`src/rtl/fir_pkg.sv`:
```
// Shared FIR-path definitions: sample width and the sample streamer FSM encoding.
package fir_pkg;

    localparam int unsigned DATA_W = 16;

    typedef enum logic [2:0] {
        ST_IDLE = 3'd0,
        ST_RD   = 3'd1,
        ST_LAT  = 3'd2,
        ST_OUT  = 3'd3,
        ST_DONE = 3'd4
    } state_e;

endpackage : fir_pkg

```
`src/rtl/bram_sample_streamer.sv`:
```
// Replays stored samples from a synchronous-read BRAM into the FIR input, one per tick.
module bram_sample_streamer
    import fir_pkg::*;
#(
    parameter int unsigned DATA_W = fir_pkg::DATA_W,
    parameter int unsigned ADDR_W = 10,
    parameter int unsigned DEPTH  = 1024,
    parameter int unsigned LOOP   = 1
) (
    input  logic              i_clk,
    input  logic              i_rstn,
    input  logic              i_tick,
    input  logic              i_enable,
    output logic              o_bram_en,
    output logic [ADDR_W-1:0] o_bram_addr,
    input  logic [DATA_W-1:0] i_bram_data,
    output logic [DATA_W-1:0] o_sample,
    output logic              o_valid,
    input  logic              i_ready,
    output logic              o_done,
    output logic              o_overrun
);

    localparam logic [ADDR_W-1:0] LAST_ADDR = ADDR_W'(DEPTH - 1);

    state_e              state_q,   state_d;
    logic [ADDR_W-1:0]   addr_q,    addr_d;
    logic                bram_en_q, bram_en_d;
    logic [DATA_W-1:0]   sample_q,  sample_d;
    logic                valid_q,   valid_d;
    logic                done_q,    done_d;
    logic                overrun_q, overrun_d;

    logic xfer_c;
    logic last_c;
    logic busy_c;

    assign xfer_c = valid_q & i_ready;
    assign last_c = (addr_q == LAST_ADDR);
    assign busy_c = (state_q == ST_RD) || (state_q == ST_LAT) || (state_q == ST_OUT);

    // State and output registers; synchronous reset aborts any in-flight fetch.
    always_ff @(posedge i_clk) begin
        if (!i_rstn) begin
            state_q   <= ST_IDLE;
            addr_q    <= '0;
            bram_en_q <= 1'b0;
            sample_q  <= '0;
            valid_q   <= 1'b0;
            done_q    <= 1'b0;
            overrun_q <= 1'b0;
        end else begin
            state_q   <= state_d;
            addr_q    <= addr_d;
            bram_en_q <= bram_en_d;
            sample_q  <= sample_d;
            valid_q   <= valid_d;
            done_q    <= done_d;
            overrun_q <= overrun_d;
        end
    end

    // Next-state and next-output logic for fetch, capture, handshake and end of pass.
    always_comb begin
        state_d   = state_q;
        addr_d    = addr_q;
        bram_en_d = 1'b0;
        sample_d  = sample_q;
        valid_d   = valid_q;
        done_d    = (LOOP == 0) ? done_q : 1'b0;
        overrun_d = overrun_q;

        case (state_q)
            ST_IDLE: begin
                if (i_tick && i_enable) begin
                    state_d   = ST_RD;
                    bram_en_d = 1'b1;
                end
            end
            ST_RD: begin
                state_d = ST_LAT;
            end
            ST_LAT: begin
                sample_d = i_bram_data;
                valid_d  = 1'b1;
                state_d  = ST_OUT;
            end
            ST_OUT: begin
                if (xfer_c) begin
                    valid_d = 1'b0;
                    addr_d  = last_c ? '0 : addr_q + 1'b1;
                    done_d  = last_c;
                    state_d = (last_c && (LOOP == 0)) ? ST_DONE : ST_IDLE;
                end
            end
            ST_DONE: begin
                done_d = 1'b1;
            end
            default: begin
                state_d = ST_IDLE;
            end
        endcase

        // A tick while a fetch or transfer is pending is lost; remember it.
        if (i_tick && busy_c) begin
            overrun_d = 1'b1;
        end
    end

    assign o_bram_en   = bram_en_q;
    assign o_bram_addr = addr_q;
    assign o_sample    = sample_q;
    assign o_valid     = valid_q;
    assign o_done      = done_q;
    assign o_overrun   = overrun_q;

endmodule : bram_sample_streamer

```
`config.mk`:
```
export PLATFORM = asap7
export DESIGN_NAME = bram_sample_streamer
export DESIGN_NICKNAME = d
export VERILOG_FILES = /design/src/rtl/fir_pkg.sv /design/src/rtl/bram_sample_streamer.sv
export SDC_FILE = /design/constraint.sdc
export NUM_CORES = 1
export LEC_CHECK = 0
export BUFFER_PORTS_ARGS = -buffer_cell BUFx2_ASAP7_75t_R
export CAP_MARGIN = 20
export CORE_UTILIZATION = 51
export CORNER = WC
export DETAILED_ROUTE_END_ITERATION = 8
export GPL_TIMING_DRIVEN = 0
export PLACE_DENSITY_LB_ADDON = 0.08
export SYNTH_ARGS = -nofsm -noshare
export SYNTH_HDL_FRONTEND = slang
export SYNTH_SLANG_ARGS = --single-unit
```
`constraint.sdc`:
```
# times in ps, capacitances in fF
create_clock -name i_clk -period 430 [get_ports i_clk]
set_clock_uncertainty 5 [all_clocks]
set_input_delay 21.5 -clock i_clk [delete_from_list [all_inputs] [get_ports i_clk]]
set_output_delay 21.5 -clock i_clk [all_outputs]
set_load 1 [all_outputs]
```
# Yosys cells after proc, flatten, opt, wreduce, memory -nomap -nowiden
# Cells that the tools add are included.
# totals
regBits	33
inputBits	21
out_inout_bits	30
wordCells	36
# op_classes
addsub	1
eq_ne	7
muxes	9
bitwise	2
reduce_logical	10
# op_table
operator	n
3-bit case mux with 5 select lines	1
10-bit by 1-bit adder with 10-bit output, second input constant	1
10-bit equality test, second input constant	1
10-bit two-way mux	1
3-bit by 2-bit equality test with 1-bit output, second input constant	2
3-bit two-way mux	2
2-bit AND reduction	3
2-bit != test, second input constant	2
1-bit case mux with 2 select lines	2
3-bit by 1-bit equality test with 1-bit output, second input constant	1
3-bit equality test, second input constant	1
3-bit zero test	1
1-bit two-way mux	3
3-bit AND reduction	1
1-bit logical AND	2
1-bit logical OR	2
2-bit nonzero test	1
1-bit bitwise AND	1
1-bit inverter	1

# Longest topological paths before layout
# Gate-level depths: netlist of run 1.
# depth
word_depth	4
ltp_mapped	7
mapped_depth_nobuf	4

# Least setup slack after synthesis of run 1
# OpenSTA, ideal clock, no wires.
# synth_timing
path_type	reg-to-reg
from	register addr_q[2], in the netlist o_bram_addr[2]
to	register addr_q[8], in the netlist o_bram_addr[8]
setup_ps	26.8
arrival_time_ps	350.0
required_ps	398.2
slack_ps	48.1
path_stages_with_launch	8
n_path_buf	3
synth_period_minus_slack_ps	381.9
path_cell_list	DFFHQNx1 > BUFx6f > OR4x1 > OR4x1 > BUFx6f > OAI21x1 > OA211x2 > BUFx6f
# synth_between
elab_chain_cells	2
elab_cells_between_ends	3
classes_between	add/sub (1); eq/ne (1); mux (1)
# synth_lines
element	line	source
from (decl)	bram_sample_streamer.sv:27	logic [ADDR_W-1:0] addr_q, addr_d;
from (signal assigned)	bram_sample_streamer.sv:54	addr_q <= addr_d;
10-bit by 1-bit adder with 10-bit output / 10-bit equality test (equally long branches)	bram_sample_streamer.sv:91, bram_sample_streamer.sv:39	
10-bit two-way mux *	bram_sample_streamer.sv:91	addr_d = last_c ? '0 : addr_q + 1'b1;
# Mark *: on every way between the ends. The rest lies on a longest branch, timed or not.
# A chain may end at the register's enable or synchronous reset.

# Worst setup path after layout of run 1
# Same ends and word-level chain as after synthesis.

==> results.yml, run 1 <==
synth:
  netlist_area_um2: 21.1
  synth-warning-count: 1
  synth_area_per_cell_um2: 0.123
  syn_nets: 193
  synthDistinctLibCells: 22
  synthCells: 172
  ys_seq_elements: 32
  synth.yosys.seq_area_share_pct: 44.2
cells_and_area:
  diodes: 0
  fillers: 231
  mostFrequentLayoutCells: "BUFx2, INVx1, DFFHQNx1"
  multi_input_comb_area_um2: 8.14
  area.growth.synth_to_final_pct: 28.7
  final_nets: 256
  post-route-util_pct: 68.6
  fraction_of_final_layout_cells_sized_beyond_drive_strength_1_pct: 52.5
  area_of_all_sequential_standard_cells_um2: 9.33
  layout.cells.most_common: "BUFx2"
floorplanning:
  chipHeight_um: 8.43
  top_level_ports: 51
  die-width_um: 8.43
  floorplan.rows: 23
  die_area_um2: 71.1
  initial_core_util_pct: 53.4
  design.core.area_um2: 39.6
route:
  post_drt_wl_per_cell_um: 1.37
  routed_via_density: 5.53
  detailedRoute.firstIterationViolations: 18
  via_count: 1559
  detail_route.drc_violations: 0
  first_pass_iters: 2
  routed_wl_um: 387
  antenna_left: 0
sta:
  setup-tns-final_ps: 0
  maxClockFrequency_mhz: 2530
  worst-slew-pin-transition_ps: 88.4
  final_number_of_setup_violating_endpoints: 0
  layout_min_cycle_time_ps: 395
  timing_hold_violations_final: 0
  finalHoldWorstSlack_ps: 13.0
  rsz0062_at_grt: "no"
  final-max-slew-violation-count: 0
  max_slew_margin_pct: 72.4
  final_min_period_over_clock_period_pct: 91.9
cts:
  clk_tree_root_cell: "BUFx2"
  cts.repair.resized: 0
  cts-buffers-inserted: 5
  clock_sinks: 32
  cts_tree: "built"
  clock_transition_at_path_regs_ps: 45
  insertion_delay_ps: 74
  total_of_hold_buffers_inserted_after_clock_tree_synthesis: 6
  cts_setup_buffers: 0
  max-clock-path-buffers: 2
  cts_htree_levels: 2
worst_setup_path:
  timing.critical_path.required_ps: 484
  setup.reg_to_reg.worst_slack_ps: 35
  critical_path.reg2reg.startpoint: "o_bram_addr[2]$_SDFFE_PN0P_"
  regToRegEndpoint: "o_bram_addr[8]$_SDFFE_PN0P_"
  reg2regPathDepth: 7
  worst_ep_arrival_time_ps: 449
  critPathLaunchType: "register"
  crit_path_max_fanout: 9
  setup.worst_path.end_class: "register"
  worstSetupPathType: "reg2reg"
worst_hold_path:
  min_to: "o_sample[2]$_SDFFE_PN0P_"
  hold_path_startpoint: "i_bram_data[2]"
  type_of_the_worst_min_delay_path: "in2reg"
  holdPathStages: 3
power_and_ir_drop:
  p_total_w: 0.000141
  power_leakage_nw: 384
  peak_supply_drop_mv: 1.65
  powerDensity_nw_per_um2: 5190
global_route:
  grt_overflow_total: 0
  grt_start_max_net_pins: 11
  wire_length_of_the_first_global_routing_pass_um: 650
  first_global_vias: 1610
  grt_max_usage_layer: "M3"
  global_route_track_usage_on_m3_pct: 14.9
  groute.layer.m4.usage_pct: 4.50
  grtUsageTotal_pct: 7.41
  grtUsagem2_pct: 13.7
placed_design:
  portBuffers: 50
  hpwlAfterDp_um: 304
  routabilityCongestion: 0.498
job:
  maxCapViolCount: 0
status:
  outcome: "finished, final reports clean"
==> power breakdown <==
part           switching, W  internal, W  total (W)
Clock             0.0000221    0.0000160  0.0000381
Sequential       0.00000111    0.0000745  0.0000757
Combinational     0.0000113    0.0000156  0.0000272
==> layout make-up <==
| class | count | area share (%) |
|---|---|---|
| plain buffers | 27 | 8.05 |
| clock buffers | 8 | 2.31 |
| inverters | 33 | 5.37 |
| multi-input cells | 80 | 30.0 |
| flip-flops and latches | 32 | 34.4 |
| well taps | 46 | 4.94 |
| repair buffers | 56 | 15.0 |
==> critical path: stages, from the launching register on <==
cell and delay (ps):
DFFHQNx1 88, BUFx6f 37, OR4x1 63, OR4x1 65
BUFx6f 36, OAI21x1 18, OA211x2 42, BUFx6f 23
==> worst max path at each step <==
stage / from / end / slack [ps]
after floorplan: o_bram_addr[2]$_SDFFE_PN0P_ / o_bram_addr[8]$_SDFFE_PN0P_ / 48
after global placement: o_bram_addr[2]$_SDFFE_PN0P_ / o_bram_addr[8]$_SDFFE_PN0P_ / 41
after detailed placement: o_bram_addr[2]$_SDFFE_PN0P_ / o_bram_addr[8]$_SDFFE_PN0P_ / 40
after CTS: o_bram_addr[2]$_SDFFE_PN0P_ / o_bram_addr[8]$_SDFFE_PN0P_ / 35
after global routing: state_q[1]$_SDFFE_PN0P_ / o_sample[11]$_SDFFE_PN0P_ / 23
final: o_bram_addr[2]$_SDFFE_PN0P_ / o_bram_addr[8]$_SDFFE_PN0P_ / 35
==> per-stage QoR <==
step	instance area, um2	setup slack (ps)	cells
after floorplan	21.1	48.1	172
after global placement	26.1	41.4	268
after detailed placement	26.1	40.5	268
after CTS	27.2	35.1	282
after global routing	27.2	23.1	282
final	27.2	34.9	282
==> state kept, by name, indices dropped and copies added, names as in the netlist <==
name / count
o_sample: 16
o_overrun: 1
state_q: 2
o_done: 1
o_bram_addr: 10
o_bram_en: 1
o_valid: 1
==> cells by family after synthesis <==
| logic type | count (synthesis) | share of synthesized area [%] |
|---|---|---|
| xor gates and xnor gates | 2 | 1.59 |
| AOI/OAI and AO/OA | 49 | 24.3 |
| and+or+nand+nor | 29 | 12.6 |
| DFF | 32 | 44.2 |
| buffers and inverters | 60 | 17.3 |
==> cell usage after synthesis (all sizes together) <==
library cell,count,area (um2)
INV,33,1.46
OA211,17,1.98
NAND2,3,0.262
OA21,3,0.306
OR3,5,0.437
AOI21,4,0.467
XNOR2,2,0.335
NOR2,1,0.0875
OR4,4,0.408
OAI21,6,0.700
AND5,1,0.117
AND2,6,0.525
AO21,19,1.68
DFFHQN,32,9.33
AND3,5,0.437
OR2,3,0.262
OR5,1,0.131
BUF,27,2.19
==> layer usage <==
metal	part of all wire [%]	up-vias	routed length, um
M4	10	32	39
M6	0	0	0
M3	48	74	187
M2	36	784	138
M7	0	-	0
M1	-	669	-
M5	5.7	0	22
No activity file was read; power rests on OpenSTA's default activity.
==> run 2: changes to the inputs <==
--- a/config.mk
+++ b/config.mk
@@ -7,6 +7,7 @@
 export LEC_CHECK = 0
 export BUFFER_PORTS_ARGS = -buffer_cell BUFx2_ASAP7_75t_R
 export CAP_MARGIN = 20
+export CORE_ASPECT_RATIO = 0.9
 export CORE_UTILIZATION = 51
 export CORNER = WC
 export DETAILED_ROUTE_END_ITERATION = 8
==> run 2 against run 1 <==
- sequential share of layout area rose by 0.24 points
- count of clock-buffer cells in the layout fell by 1
- first-iteration DRC count fell by 33%
- global-route usage fell by 0.23 points
- total power rose by 1.3%
- clock power rose by 5.2%
- non-clock buffer count fell by 2
- via count rose by 1.7%
- hold slack got worse by 8.4 ps
- setup slack got worse by 4.1 ps
- cell count fell by 1.8%
- combinational power barely moved
- critical path type unchanged
- largest power group unchanged
==> results.yml, run 2 (same netlist as run 1, synthesis figures left out) <==
status:
  outcome: "finished, final reports clean"
sta:
  final-max-slew-violation-count: 0
  final_min_period_over_clock_period_pct: 92.9
  setup-tns-final_ps: 0
  max_slew_margin_pct: 73.5
  worst-slew-pin-transition_ps: 84.9
  final_number_of_setup_violating_endpoints: 0
  layout_min_cycle_time_ps: 399
  maxClockFrequency_mhz: 2500
  timing_hold_violations_final: 0
  rsz0062_at_grt: "no"
  worst_slack_ps: 30.7
route:
  detailedRoute.firstIterationViolations: 12
  routed_wl_um: 393
  m3_wirelength_from_detailed_routing_um: 186
  post_drt_wl_per_cell_um: 1.42
  detail_route.drc_violations: 0
  routed_via_density: 5.73
  routed-wl-m4_um: 34
  first_pass_iters: 3
  wirelength_m2_um: 146
  antenna_left: 0
  via_count: 1586
placed_design:
  dp_worst_setup_slack_ps: 39.1
  hpwlAfterDp_um: 309
  routabilityCongestion: 0.501
  portBuffers: 50
worst_setup_path:
  setup.worst_path.end_class: "register"
  crit_path_max_fanout: 9
  worst_ep_arrival_time_ps: 449
  critical_path.most_common_cell: "BUFx6f"
  timing.critical_path.required_ps: 480
  crit_path_top_delay_cell: "DFFHQNx1"
  critPathLaunchType: "register"
  timing.critical_path.cells: "BUFx6f, OR4x1, OR4x1, BUFx6f, OAI21x1, OA211x2, BUFx6f"
  critical_path.top_delay_family: "simple AND/OR/NAND/NOR gates"
  critical_path.n_buffers_inverters: 3
  critPathMaxStageDelay_ps: 89
  reg2regPathDepth: 7
  setup.reg_to_reg.worst_slack_ps: 31
  worstSetupPathType: "reg2reg"
  regToRegEndpoint: "o_bram_addr[8]$_SDFFE_PN0P_"
  critical_path.reg2reg.startpoint: "o_bram_addr[2]$_SDFFE_PN0P_"
floorplanning:
  floorplan.rows: 22
  die-width_um: 8.78
  top_level_ports: 51
  initial_core_util_pct: 52.7
  chipHeight_um: 8.10
  die_area_um2: 71.2
  design.core.area_um2: 40.1
worst_hold_path:
  holdPathStages: 4
  hold_path_startpoint: "i_ready"
  min_to: "o_valid$_SDFFE_PN0P_"
  type_of_the_worst_min_delay_path: "in2reg"
global_route:
  wire_length_of_the_first_global_routing_pass_um: 652
  first_global_vias: 1592
  grtUsageTotal_pct: 7.17
  grt_start_max_net_pins: 11
  grt_overflow_total: 0
cts:
  cts_tree: "built"
  cts-buffers-inserted: 5
  clock_sinks: 32
  max-clock-path-buffers: 2
  insertion_delay_ps: 73
  cts_setup_buffers: 0
  clock_transition_at_path_regs_ps: 44
  clk_tree_root_cell: "BUFx2"
  cts_htree_levels: 2
power_and_ir_drop:
  peak_supply_drop_mv: 1.94
  power_leakage_nw: 384
  powerDensity_nw_per_um2: 5300
  p_total_w: 0.000143
cells_and_area:
  final_nets: 254
  largest_register_ffs: 16
  post-route-util_pct: 67.3
  layout.cells.most_common: "BUFx2"
  fraction_of_final_layout_cells_sized_beyond_drive_strength_1_pct: 51.9
  area.growth.synth_to_final_pct: 27.8
  diodes: 0
  mostFrequentLayoutCells: "BUFx2, INVx1, DFFHQNx1"
job:
  maxCapViolCount: 0
## run 2: worst reg2reg max path, stage by stage (launching register included)
cell and delay [ps]:
DFFHQNx1 89, BUFx6f 38, OR4x1 64, OR4x1 66
BUFx6f 36, OAI21x1 19, OA211x2 42, BUFx6f 23
## run 2: per-layer routing
metal	track usage, %	vias to the layer above	part of all wire, %
M4	3.47	33	8.7
M2	14.3	804	37
M6	0	0	0
M7	0	-	0
M5	3.80	0	6.6
M1	-	665	-
M3	13.8	84	47
## run 2: what timing repair did
item	CTS	global route
setup endpoints to repair	0	0
hold buffers	4	0
endpoints found under the hold margin	4	0
gates resized for setup	0	0
## run 2: how the worst max path moves through the flow
| stage | endpoint | startpoint | cells after the start |
|---|---|---|---|
| after floorplan | o_bram_addr[8]$_SDFFE_PN0P_ | o_bram_addr[2]$_SDFFE_PN0P_ | 7 |
| after global placement | o_bram_addr[8]$_SDFFE_PN0P_ | o_bram_addr[2]$_SDFFE_PN0P_ | 7 |
| after detailed placement | o_bram_addr[8]$_SDFFE_PN0P_ | o_bram_addr[2]$_SDFFE_PN0P_ | 7 |
| after CTS | o_bram_addr[8]$_SDFFE_PN0P_ | o_bram_addr[2]$_SDFFE_PN0P_ | 7 |
| after global routing | o_bram_addr[8]$_SDFFE_PN0P_ | o_bram_addr[2]$_SDFFE_PN0P_ | 7 |
| final | o_bram_addr[8]$_SDFFE_PN0P_ | o_bram_addr[2]$_SDFFE_PN0P_ | 7 |
## run 2: power by group
group	leakage (nW)	internal [W]	switching, W
Clock	9.90	0.0000186	0.0000214
Sequential	83.4	0.0000745	0.00000116
Combinational	290	0.0000155	0.0000112
Total	384	0.000109	0.0000339
## run 2: layout make-up
cell class,count,area [um2]
multi-input combinational,80,8.14
timing repair buffer,54,3.94
tap,44,1.28
fill,237,13.1
buffer,27,2.19
clock buffer,7,0.642
inverter,33,1.46
sequential,32,9.33
## run 2: metrics by stage
step | cells | cell area [um2] | hold WS [ps]
finish | 277 | 27.0 | 4.55
detailed placement | 266 | 26.0 | 61.8
CTS | 277 | 27.0 | 2.75
global route | 277 | 27.0 | 1.03
global placement | 266 | 26.0 | 60.8
floorplan | 172 | 21.1 | 30.9
==> run 3: changes to the inputs <==
--- a/config.mk
+++ b/config.mk
@@ -8,7 +8,7 @@
 export BUFFER_PORTS_ARGS = -buffer_cell BUFx2_ASAP7_75t_R
 export CAP_MARGIN = 20
 export CORE_ASPECT_RATIO = 0.9
-export CORE_UTILIZATION = 51
+export CORE_UTILIZATION = 46
 export CORNER = WC
 export DETAILED_ROUTE_END_ITERATION = 8
 export GPL_TIMING_DRIVEN = 0
==> constraint.sdc (replaced) <==
# times in ps, capacitances in fF
create_clock -name i_clk -period 330 [get_ports i_clk]
set_clock_uncertainty 5 [all_clocks]
set_input_delay 16.5 -clock i_clk [delete_from_list [all_inputs] [get_ports i_clk]]
set_output_delay 16.5 -clock i_clk [all_outputs]
set_load 1 [all_outputs]
==> run 3 against run 2 <==
- the flow now finishes with violations (setup timing)
- setup slack worse by 68 ps
- critical endpoint is now o_bram_addr[6]$_SDFFE_PN0P_
- highest routed layer unchanged
- via count is 7.9% higher
- register-to-register slack worse by 68 ps
- flip-flop and latch count stayed put
==> results.yml, run 3 (same netlist as run 1, synthesis figures left out) <==
status:
  outcome: "finished, violations left"
  failed_checks: "setup timing"
global_route:
  grt_start_max_net_pins: 11
  first_global_vias: 1644
  wire_length_of_the_first_global_routing_pass_um: 677
  grt_overflow_total: 0
  grtUsageTotal_pct: 6.90
worst_setup_path:
  path_depth: 5
  regToRegEndpoint: "o_bram_addr[6]$_SDFFE_PN0P_"
  critPathLaunchType: "register"
  crit_path_top_delay_cell: "DFFHQNx1"
  timing.critical_path.cells: "OR4x1, OR4x1, BUFx6f, OR3x1, AOI21x1"
  critical_path.n_buffers_inverters: 1
  critical_path.top_delay_family: "simple AND/OR/NAND/NOR gates"
  worst_ep_arrival_time_ps: 414
  setup.reg_to_reg.worst_slack_ps: -37
  setup.worst_path.end_class: "register"
  worstSetupPathType: "reg2reg"
  critical_path.most_common_cell: "OR4x1"
  timing.critical_path.required_ps: 376
  reg2regPathDepth: 5
  crit_path_max_fanout: 8
  critPathMaxStageDelay_ps: 103
  critical_path.reg2reg.startpoint: "o_bram_addr[0]$_SDFFE_PN0P_"
sta:
  worst-slew-pin-transition_ps: 83.9
  maxClockFrequency_mhz: 2720
  timing_hold_violations_final: 0
  final_min_period_over_clock_period_pct: 111
  final_number_of_setup_violating_endpoints: 7
  final-max-slew-violation-count: 0
  worst_slack_ps: -37.4
  rsz0062_at_grt: "yes"
  layout_min_cycle_time_ps: 367
  max_slew_margin_pct: 73.8
placed_design:
  hpwlAfterDp_um: 310
  dp_worst_setup_slack_ps: -51.4
  routabilityCongestion: 0.493
  dpl.cell_count: 268
  portBuffers: 50
cells_and_area:
  largest_register_ffs: 16
  instances_no_fill: 302
  final_nets: 276
  mostFrequentLayoutCells: "BUFx2, INVx1, DFFHQNx1"
  diodes: 0
  fraction_of_final_layout_cells_sized_beyond_drive_strength_1_pct: 56.6
  layout.cells.most_common: "BUFx2"
  area.growth.synth_to_final_pct: 36.3
cts:
  clock_sinks: 32
  cts_htree_levels: 2
  cts-buffers-inserted: 5
  clk_tree_root_cell: "BUFx2"
  insertion_delay_ps: 76
  clock_transition_at_path_regs_ps: 50
  cts_tree: "built"
  max-clock-path-buffers: 2
route:
  via_count: 1711
  first_pass_iters: 3
  detail_route.drc_violations: 0
  antenna_left: 0
  routed_wl_um: 420
  post_drt_wl_per_cell_um: 1.39
  routed_via_density: 5.67
  detailedRoute.firstIterationViolations: 16
power_and_ir_drop:
  peak_supply_drop_mv: 2.76
  powerDensity_nw_per_um2: 6720
  power_leakage_nw: 407
floorplanning:
  initial_core_util_pct: 48.1
  chipHeight_um: 8.43
  top_level_ports: 51
  floorplan.rows: 23
  die_area_um2: 77.0
  die-width_um: 9.14
  design.core.area_um2: 43.9
worst_hold_path:
  holdPathStages: 3
  hold_path_startpoint: "i_bram_data[7]"
  type_of_the_worst_min_delay_path: "in2reg"
  min_to: "o_sample[7]$_SDFFE_PN0P_"
job:
  maxCapViolCount: 0
-- run 3: cell count changes in the layout (fill, tap and decap cells not counted), sizes merged --
cell,before,now
INV,33,34
BUF,88,110
-- run 3: cell type report --
class                   instances  area, um2
clock inverters                 1     0.0729
fillers                       252       15.1
clock buffers                   7      0.642
inverters                      33       1.49
multi-input cells              80       8.19
plain buffers                  25       2.01
well taps                      46       1.34
repair buffers                 78       5.70
flip-flops and latches         32       9.33
-- run 3: routing by layer --
metal	GRT usage [%]	vias up	routed length [um]
M2	13.5	861	161
M6	0	0	0
M4	3.01	32	32
M5	3.47	0	28
M7	0	-	0
M3	13.9	109	198
M1	-	709	-
-- run 3: worst max path at each step --
| stage | start | to | slack [ps] |
|---|---|---|---|
| floorplan | o_bram_addr[2]$_SDFFE_PN0P_ | o_bram_addr[8]$_SDFFE_PN0P_ | -44 |
| global placement | o_bram_addr[2]$_SDFFE_PN0P_ | o_bram_addr[8]$_SDFFE_PN0P_ | -51 |
| detailed placement | o_bram_addr[2]$_SDFFE_PN0P_ | o_bram_addr[8]$_SDFFE_PN0P_ | -51 |
| CTS | o_bram_addr[2]$_SDFFE_PN0P_ | o_bram_addr[6]$_SDFFE_PN0P_ | -47 |
| global route | o_bram_addr[0]$_SDFFE_PN0P_ | o_bram_addr[6]$_SDFFE_PN0P_ | -47 |
| finish | o_bram_addr[0]$_SDFFE_PN0P_ | o_bram_addr[6]$_SDFFE_PN0P_ | -37 |
-- run 3: worst register-to-register path: stages (launching register included) --
cell and delay (ps):
DFFHQNx1 103, OR4x1 70, OR4x1 65, BUFx6f 35
OR3x1 48, AOI21x1 19
-- run 3: where the power goes --
| group | switching, W | total (W) | internal (W) |
|---|---|---|---|
| logic | 0.0000158 | 0.0000392 | 0.0000230 |
| registers | 0.00000142 | 0.0000986 | 0.0000971 |
| clock network | 0.0000305 | 0.0000558 | 0.0000253 |
-- run 3: what timing repair did --
action,CTS,global route
pin swaps,5,5
hold buffers,7,12
hold endpoints to repair,5,12
setup buffers,5,4
resized for setup,4,3
setup endpoints to repair,18,19
-- run 3: per-stage QoR --
stage / hold slack, ps / util (%) / total power [W] / instance area, um2 / TNS [ps]
after floorplan: 25.9 / - / 0.000127 / 21.2 / -160
after global placement: 56.1 / 59.6 / 0.000137 / 26.2 / -322
after detailed placement: 56.5 / 59.6 / 0.000138 / 26.2 / -346
after CTS: 2.41 / 63.1 / 0.000193 / 27.7 / -249
after global routing: 0.903 / 65.5 / 0.000199 / 28.8 / -241
final: 5.39 / 65.5 / 0.000193 / 28.8 / -180
